## src/rtl/alloc_req_arbiter.sv

```systemverilog
`default_nettype none
// ============================================================================
// Module   : alloc_req_arbiter
// Purpose  : Shares one allocator_tag_map request port among NUM_REQ ordering
//            units. Only one unit owns the allocator at a time. Ownership is
//            handed out round-robin, and every grant is counted per requester.
// Ports    : clk, rst          - clock, synchronous active-high reset
//            req_valid/req_id  - per-requester level request and original ID
//            req_gnt/req_uid   - per-requester grant, broadcast unique_id
//            alloc_req/alloc_in_id/alloc_gnt/unique_id - allocator port
//            busy/owner_idx    - lock status and current/last owner
//            grant_cnt         - saturating completed-grant counters
//            err_spurious_gnt  - sticky flag: allocator granted while unlocked
// Revision : 1.0 - initial release
// ============================================================================
module alloc_req_arbiter #(
    parameter int NUM_REQ   = 2,
    parameter int ID_WIDTH  = 4,
    parameter int UID_WIDTH = 8,
    parameter int CNT_WIDTH = 16
) (
    input  logic                          clk,
    input  logic                          rst,
    input  logic [NUM_REQ-1:0]            req_valid,
    input  logic [NUM_REQ*ID_WIDTH-1:0]   req_id,
    output logic [NUM_REQ-1:0]            req_gnt,
    output logic [UID_WIDTH-1:0]          req_uid,
    output logic                          alloc_req,
    output logic [ID_WIDTH-1:0]           alloc_in_id,
    input  logic                          alloc_gnt,
    input  logic [UID_WIDTH-1:0]          unique_id,
    output logic                          busy,
    output logic [$clog2(NUM_REQ)-1:0]    owner_idx,
    output logic [NUM_REQ*CNT_WIDTH-1:0]  grant_cnt,
    output logic                          err_spurious_gnt
);

    localparam int IDX_W = $clog2(NUM_REQ);

    typedef enum logic [0:0] {
        S_IDLE = 1'b0,
        S_LOCK = 1'b1
    } state_t;

    state_t                  r_state;
    state_t                  w_state_nxt;
    logic [IDX_W-1:0]        r_rr_ptr;
    logic [IDX_W-1:0]        r_owner_idx;
    logic                    r_seen_gnt;
    logic                    r_err;
    logic [CNT_WIDTH-1:0]    r_grant_cnt [NUM_REQ];

    logic                    w_win_found;
    logic [IDX_W-1:0]        w_win_idx;
    int                      w_scan;
    logic                    w_owner_req;
    logic [ID_WIDTH-1:0]     w_owner_id;
    logic [NUM_REQ-1:0]      w_owner_onehot;
    logic [IDX_W-1:0]        w_rr_nxt;

    // Round-robin pick: first requester at or above rr_ptr, wrapping to 0.
    always_comb begin
        w_win_found = 1'b0;
        w_win_idx   = '0;
        w_scan      = 0;
        for (int k = 0; k < NUM_REQ; k++) begin
            w_scan = int'(r_rr_ptr) + k;
            if (w_scan >= NUM_REQ) begin
                w_scan = w_scan - NUM_REQ;
            end
            if (!w_win_found && req_valid[IDX_W'(w_scan)]) begin
                w_win_found = 1'b1;
                w_win_idx   = IDX_W'(w_scan);
            end
        end
    end

    // Select the registered owner's request, ID and grant position.
    always_comb begin
        w_owner_req    = 1'b0;
        w_owner_id     = '0;
        w_owner_onehot = '0;
        for (int i = 0; i < NUM_REQ; i++) begin
            if (IDX_W'(i) == r_owner_idx) begin
                w_owner_req       = req_valid[i];
                w_owner_id        = req_id[i*ID_WIDTH +: ID_WIDTH];
                w_owner_onehot[i] = 1'b1;
            end
        end
    end

    assign w_rr_nxt = (r_owner_idx == IDX_W'(NUM_REQ - 1)) ? '0
                                                            : r_owner_idx + IDX_W'(1);

    always_ff @(posedge clk) begin
        if (rst) begin
            r_state <= S_IDLE;
        end else begin
            r_state <= w_state_nxt;
        end
    end

    always_comb begin
        w_state_nxt = r_state;
        alloc_req   = 1'b0;
        alloc_in_id = '0;
        req_gnt     = '0;
        busy        = 1'b0;
        case (r_state)
            S_IDLE: begin
                if (w_win_found) begin
                    w_state_nxt = S_LOCK;
                end
            end
            S_LOCK: begin
                alloc_req   = w_owner_req;
                alloc_in_id = w_owner_id;
                busy        = 1'b1;
                req_gnt     = w_owner_onehot & {NUM_REQ{alloc_gnt}};
                // Owner dropping its level request releases the allocator.
                if (!w_owner_req) begin
                    w_state_nxt = S_IDLE;
                end
            end
            default: begin
                w_state_nxt = S_IDLE;
            end
        endcase
    end

    always_ff @(posedge clk) begin
        if (rst) begin
            r_rr_ptr    <= '0;
            r_owner_idx <= '0;
            r_seen_gnt  <= 1'b0;
            r_err       <= 1'b0;
            for (int i = 0; i < NUM_REQ; i++) begin
                r_grant_cnt[i] <= '0;
            end
        end else begin
            if (alloc_gnt && (r_state == S_IDLE)) begin
                r_err <= 1'b1;
            end
            case (r_state)
                S_IDLE: begin
                    if (w_win_found) begin
                        r_owner_idx <= w_win_idx;
                        r_seen_gnt  <= 1'b0;
                    end
                end
                S_LOCK: begin
                    if (alloc_gnt) begin
                        r_seen_gnt <= 1'b1;
                    end
                    if (!w_owner_req) begin
                        r_rr_ptr <= w_rr_nxt;
                        // A withdrawn request (no grant seen) is not counted.
                        if (r_seen_gnt && (r_grant_cnt[r_owner_idx] != '1)) begin
                            r_grant_cnt[r_owner_idx] <= r_grant_cnt[r_owner_idx]
                                                        + CNT_WIDTH'(1);
                        end
                    end
                end
                default: begin
                end
            endcase
        end
    end

    generate
        for (genvar gi = 0; gi < NUM_REQ; gi++) begin : g_cnt
            assign grant_cnt[gi*CNT_WIDTH +: CNT_WIDTH] = r_grant_cnt[gi];
        end
    endgenerate

    assign req_uid          = unique_id;
    assign owner_idx        = r_owner_idx;
    assign err_spurious_gnt = r_err;

endmodule
`default_nettype wire
```

## config.mk

```make
export PLATFORM = asap7
export DESIGN_NAME = alloc_req_arbiter
export DESIGN_NICKNAME = d
export VERILOG_FILES = /design/src/rtl/alloc_req_arbiter.sv
export SDC_FILE = /design/constraint.sdc
export NUM_CORES = 1
export LEC_CHECK = 0
export BUFFER_PORTS_ARGS = -buffer_cell BUFx2_ASAP7_75t_R
export CORE_ASPECT_RATIO = 1.4
export CORE_MARGIN = 3
export CORE_UTILIZATION = 48
export CORNER = TC
export DETAILED_ROUTE_END_ITERATION = 12
export GPL_TIMING_DRIVEN = 0
export MAX_ROUTING_LAYER = M5
export PLACE_DENSITY = 0.88
export SETUP_SLACK_MARGIN = 20.0
export SLEW_MARGIN = 20
export SYNTH_ARGS = -nofsm -noshare
export SYNTH_HDL_FRONTEND = slang
export SYNTH_SLANG_ARGS = --single-unit
```

## constraint.sdc

```tcl
# times in ps, capacitances in fF
create_clock -name clk -period 350 [get_ports clk]
set_input_delay 52.5 -clock clk [delete_from_list [all_inputs] [get_ports clk]]
set_output_delay 52.5 -clock clk [all_outputs]
set_load 0.5 [all_outputs]
```

==> out/qor.yml, run 1 <==
status:
  status: "finished with violations"
  violations: "negative setup slack"
synthesis:
  synth.distinct_cells: 22
  synth_fp_nets: 300
  seq_area_frac_synth_pct: 33.1
  ys_top_cells_by_area: "DFFHQNx1 (33%), OA21x2 (12%), OAI21x1 (12%), AND2x2 (6.5%), AO21x1 (6.3%)"
  synth.avg_cell_area_um2: 0.120
  synth_area_um2: 33.4
  synth_ff_type: "DFFHQNx1"
  syn_inst: 279
  ys_ff_latch: 38
  yosysTopAreaCellShare_pct: 33.1
  ys_async_sr_fraction_pct: 0
  yosys.area.top_type: "DFFHQNx1"
  yosysWarnings: 1
setup_path:
  cp.arrival_ps: 399
  required_ps: 393
  path_max_fanout: 10
  cp-start-kind: "register"
  crit_type: "reg -> reg"
  critPathCaptureType: "register"
placed_design:
  placed_cells: 411
  pre_cts_ws_ps: -6.90
  portBuffers: 62
  place_congestion: 0.548
  place_hpwl_um: 681
  dpl_cell_area_um2: 40.1
cells_and_area:
  multi_input_area_um2: 18.4
  n_antenna_cell: 0
  final_util_pct: 62.3
  final_cell_area_um2: 41.3
  seq_area_um2: 11.1
  syn_to_final_growth_pct: 23.6
  nFillCells: 372
  final_cells: 419
  layout-drive-gt1-share_pct: 52.7
  layout.nets: 370
global_routing:
  grt_usage_pct: 6.23
  grt_pass1_wl_um: 1260
  grt_max_degree: 11
  grt_overflow_total: 0
  grt_pass1_vias: 2484
clock_network:
  cts_buffers: 5
  cts_tree: "built"
  htree_levels: 2
  clockBufferDepth: 2
  cts_sinks: 38
  clockRootBuffer: "BUFx2"
  ctsHoldBuffers: 0
  clk_latency_ps: 53
  clkTransAtPathRegs_ps: 31
power:
  seqPwrFrac_pct: 54.1
  clock_power_share_pct: 24.4
  p_leak_nw: 46.1
  p_sw_share_pct: 27.0
  ir_worst_vdd_v: 0.00140
  power_density_nw_per_um2: 5950
  power_mw: 0.246
  power.switching_mw: 0.0663
  p_int_mw: 0.180
  power_frac_comb_pct: 21.4
timing:
  layout_min_cycle_time_ps: 356
  clock_skew_ps: 4.93
  whs_ps: 31.8
  tns_ps: -20.5
  drv_slew: 0
  rsz0062_at_grt: "yes"
  fmax_ghz: 2.81
  fin_crit_sh_pct: 102
  maxSlewHeadroom_pct: 81.1
  worst_slew_pin_slew_ps: 60.4
  setup_viol: 4
  hold_viol: 0
  setup_slack_ps: -6.48
route:
  via_per_inst: 6.14
  drtAntennaViolNets: 0
  remaining_drc_errors: 0
  wl_per_cell_um: 1.98
  wl_um: 828
  vias: 2573
  drtIter0Drc: 48
  firstDrtPassIters: 3
job:
  cap_violations: 0
floorplan:
  ios: 71
  core_um2: 66.3
  die-area_um2: 207
  fp.dieH_um: 15.9
  dieWidth_um: 13.1
  start_util_pct: 50.4
  rows: 35
worst_hold_path:
  worst_hold_path_type: "in -> reg"
[worst max-delay path: stages (launching register included)]
cell and delay [ps]:
DFFHQNx1 69, BUFx6f 30, AND2x4 20, AO21x1 26, OR4x1 43, BUFx6f 23
OR4x1 43, OR3x1 32, XOR2x2 36, OA21x2 22
[cells by family (layout without fill, tap and decap cells)]
family / after synthesis / after routing / synth area share (%)
flops: 38 / 38 / 33.1
xor+xnor: 15 / 15 / 7.19
simple gates: 62 / 62 / 16.8
buf+inv: 65 / 135 / 11.9
compound gates: 99 / 99 / 30.9
[metal layers]
metal,wire length [µm],global-route usage (%),part of all wire [%],up-vias
M7,0,-,0,-
M6,0,-,0,0
M5,37,1.60,4.5,0
M4,150,4.15,18,41
M3,400,9.94,48,165
M2,240,7.72,29,1328
M1,-,-,-,1039
[Yosys cell counts, types with 3 or more instances]
master and number:
OA21x2 39, DFFHQNx1 38, INVx1 38, OAI21x1 33, AND2x2 25, AO21x1 24, BUFx2 18, NOR2x1 9
OR3x1 9, XOR2x2 9, OR2x2 6, XNOR2x2 6, BUFx3 5, BUFx6f 4, AND3x1 3, NAND2x1 3
OR4x1 3, OR5x1 3
[power by group through the flow]
stage               Combinational, mW  Sequential [mW]  Clock [mW]
CTS                            0.0529            0.133      0.0606
floorplan                      0.0405            0.138           0
global placement               0.0514            0.139           0
finish                         0.0527            0.133      0.0601
detailed placement             0.0522            0.139           0
global route                   0.0553            0.133      0.0641
[final cells by class]
class / instances / share of cell area, %
multi-input combinational: 176 / 44.6
sequential: 38 / 26.8
timing repair buffer: 63 / 11.1
buffer: 27 / 7.26
tap: 70 / 4.94
inverter: 38 / 4.02
clock buffer: 7 / 1.23
[state kept, by name, indices dropped and copies added (netlist names), named ones only]
register / flops
r_rr_ptr: 1
owner_idx: 1
err_spurious_gnt: 1
r_seen_gnt: 1
r_state: 1
r_grant_cnt: 32
[timing repair]
action                     4_1_cts  5_1_grt
resized for setup               14        0
pin swaps                        1        0
setup endpoints to repair       32       32
setup buffers                    1        0
[cell usage in the layout (no fill, tap or decap)]
master | Yosys | layout
XOR2x2 | 9 | 9
INVx1 | 38 | 38
DFFHQNx1 | 38 | 38
AND2x4 | 0 | 1
OA21x2 | 39 | 39
BUFx6f | 4 | 9
OR3x1 | 9 | 9
XNOR2x2 | 6 | 6
OR2x2 | 6 | 6
BUFx2 | 18 | 85
AOI21x1 | 1 | 1
AO21x1 | 24 | 23
NOR3x1 | 1 | 1
AND3x1 | 3 | 3
OA211x2 | 1 | 1
NOR2x1 | 9 | 9
AOI211x1 | 1 | 1
NAND2x1 | 3 | 3
AO21x2 | 0 | 1
OAI21x1 | 33 | 33
OR4x1 | 3 | 3
BUFx12f | 0 | 2
OR5x1 | 3 | 3
AND2x2 | 25 | 24
BUFx3 | 5 | 1
[worst paths after layout]
kind,from,endpoint,slack [ps],cells after the start
setup / recovery,register,r_grant_cnt[0][13],-6,9
hold / removal,req_valid[0],r_seen_gnt,32,3
setup reg to reg,register,r_grant_cnt[0][13],-6,9
hold reg to reg,err_spurious_gnt,err_spurious_gnt,66,2
Power figures use the tool's default switching activity.
==> inputs of run 2 (changes only) <==
Settings changed: BUFFER_PORTS_ARGS -buffer_cell BUFx2_ASAP7_75t_R to unset, CORE_UTILIZATION 48 to 50, DONT_BUFFER_PORTS set to 1, GPL_TIMING_DRIVEN 0 to unset, PLACE_DENSITY 0.88 to 0.81, SETUP_SLACK_MARGIN 20.0 to unset.
==> run 2 against run 1 <==
The run now ends clean; clock power up 40%; non-clock buffer count shrank 66; die area decreased by 2.3%; sequential cell count unchanged.
==> out/qor.yml, run 2 (synthesized netlist as in run 1, its figures left out) <==
status:
  status: "finished clean"
power:
  power_density_nw_per_um2: 7120
  power_mw: 0.259
  ir_worst_vdd_v: 0.00207
  p_leak_nw: 38.5
timing:
  maxSlewHeadroom_pct: 76.5
  worst_slew_pin_slew_ps: 75.3
  clock_skew_ps: 5.36
  layout_min_cycle_time_ps: 345
  setup_viol: 0
  rsz0062_at_grt: "yes"
  fmax_ghz: 2.90
  drv_slew: 0
  fin_crit_sh_pct: 98.5
  hold_viol: 0
global_routing:
  grt_pass1_vias: 2143
  grt_pass1_wl_um: 1070
  grt_usage_pct: 5.39
  grt_overflow_total: 0
  grt_max_degree: 36
setup_path:
  critPathCaptureType: "register"
  crit_buf_inv: 1
  cp_cell_sequence: "BUFx6f > OR3x1 > OA21x2 > OR4x1 > OR4x1 > OR3x1 > XOR2x2 > OA21x2"
  slowest_delay_ps: 69
  cp-start-kind: "register"
  crit_type: "reg -> reg"
  slowest_stage: "DFFHQNx1"
  reg2reg_slack_ps: 5
  crit_family: "simple AND/OR/NAND/NOR gates"
  cp.arrival_ps: 388
  path_max_fanout: 7
  required_ps: 393
cells_and_area:
  final_common_cell: "OA21x2"
  n_antenna_cell: 0
  largest_reg_flops: 32
  final_cells: 352
  final_cell_mix: "OA21x2 (39), INVx1 (38), DFFHQNx1 (38), OAI21x1 (33), AND2x2 (25)"
  top_register: "r_grant_cnt"
  syn_to_final_growth_pct: 8.67
  layout-drive-gt1-share_pct: 41.5
  layout.nets: 304
placed_design:
  placed_cells: 337
  portBuffers: 0
  place_congestion: 0.534
  place_hpwl_um: 536
clock_network:
  clkTransAtPathRegs_ps: 37
  cts_buffers: 5
  cts_resized: 0
  cts_tree: "built"
  clk_latency_ps: 55
  cts_sinks: 38
  htree_levels: 2
  clockRootBuffer: "BUFx2"
  clockBufferDepth: 2
route:
  via_per_inst: 6.50
  drtAntennaViolNets: 0
  vias: 2289
  firstDrtPassIters: 3
  wl_um: 700
  remaining_drc_errors: 0
  drtIter0Drc: 60
  wl_per_cell_um: 1.99
floorplan:
  ios: 71
  start_util_pct: 53.1
  core_um2: 63.0
  die-area_um2: 202
  fp.dieH_um: 15.7
  rows: 34
  dieWidth_um: 12.9
worst_hold_path:
  worst_hold_path_type: "in -> reg"
job:
  cap_violations: 0
==> run 2: cell types whose count changed in the layout (fill, tap and decap cells not counted) <==
cell,previous run,this run
BUFx2,85,8
BUFx3,1,16
BUFx6f,9,4
BUFx10,0,3
BUFx12f,2,0
AND2x2,24,25
AND2x4,1,0
AO21x1,23,24
AO21x2,1,0
INVx3,0,1
==> run 2: final cells by class <==
cell class              count  area (µm²)
repair buffers             24        2.41
well taps                  68        1.98
clock buffers               7       0.773
inverters                  38        1.66
flip-flops and latches     38        11.1
fillers                   355        26.6
multi-input cells         176        18.4
clock inverters             1      0.0729
==> run 2: path summary, 6_finish.rpt <==
kind | start | cells after the start | end
max | register | 8 | r_grant_cnt[1][13]
max reg2reg | register | 8 | r_grant_cnt[1][13]
min | alloc_gnt | 3 | err_spurious_gnt
min reg2reg | err_spurious_gnt | 2 | err_spurious_gnt
==> run 2: through the flow <==
stage	setup slack [ps]	instance area (µm²)	hold WS, ps	utilization, %	TNS (ps)
CTS	3.08	35.9	3.82	57.1	0
global route	-3.40	36.3	6.47	57.7	-5.34
finish	5.32	36.3	11.6	57.7	0
detailed placement	1.63	34.9	56.3	55.5	0
global placement	6.36	34.9	55.7	55.5	0
floorplan	7.07	33.4	64.8	-	0
==> run 2: worst register-to-register path, stage by stage, from the launching register on <==
cell	delay, ps
DFFHQNx1	69
BUFx6f	28
OR3x1	27
OA21x2	20
OR4x1	53
OR4x1	48
OR3x1	33
XOR2x2	35
OA21x2	22
==> run 2: power breakdown <==
group	internal [mW]	total [mW]	switching [mW]	leakage (nW)
Sequential	0.131	0.134	0.00328	8.35
Clock	0.0396	0.0841	0.0445	1.03
Combinational	0.0230	0.0405	0.0175	29.1
==> run 2: metal layers <==
layer,wire [µm],GRT usage (%),vias up,share of wire [%]
M6,0,-,0,0
M1,-,-,908,-
M7,0,-,-,0
M4,106,3.51,36,15
M2,238,7.56,1223,34
M3,337,8.26,122,48
M5,17,0.906,0,2.4
==> run 2: what timing repair did <==
item | CTS | global route
setup endpoints to repair | 2 | 2
setup buffers | 1 | 3
pin swaps | 1 | 6
cloned | 0 | 1
hold endpoints to repair | 6 | 1
hold buffers | 1 | 1
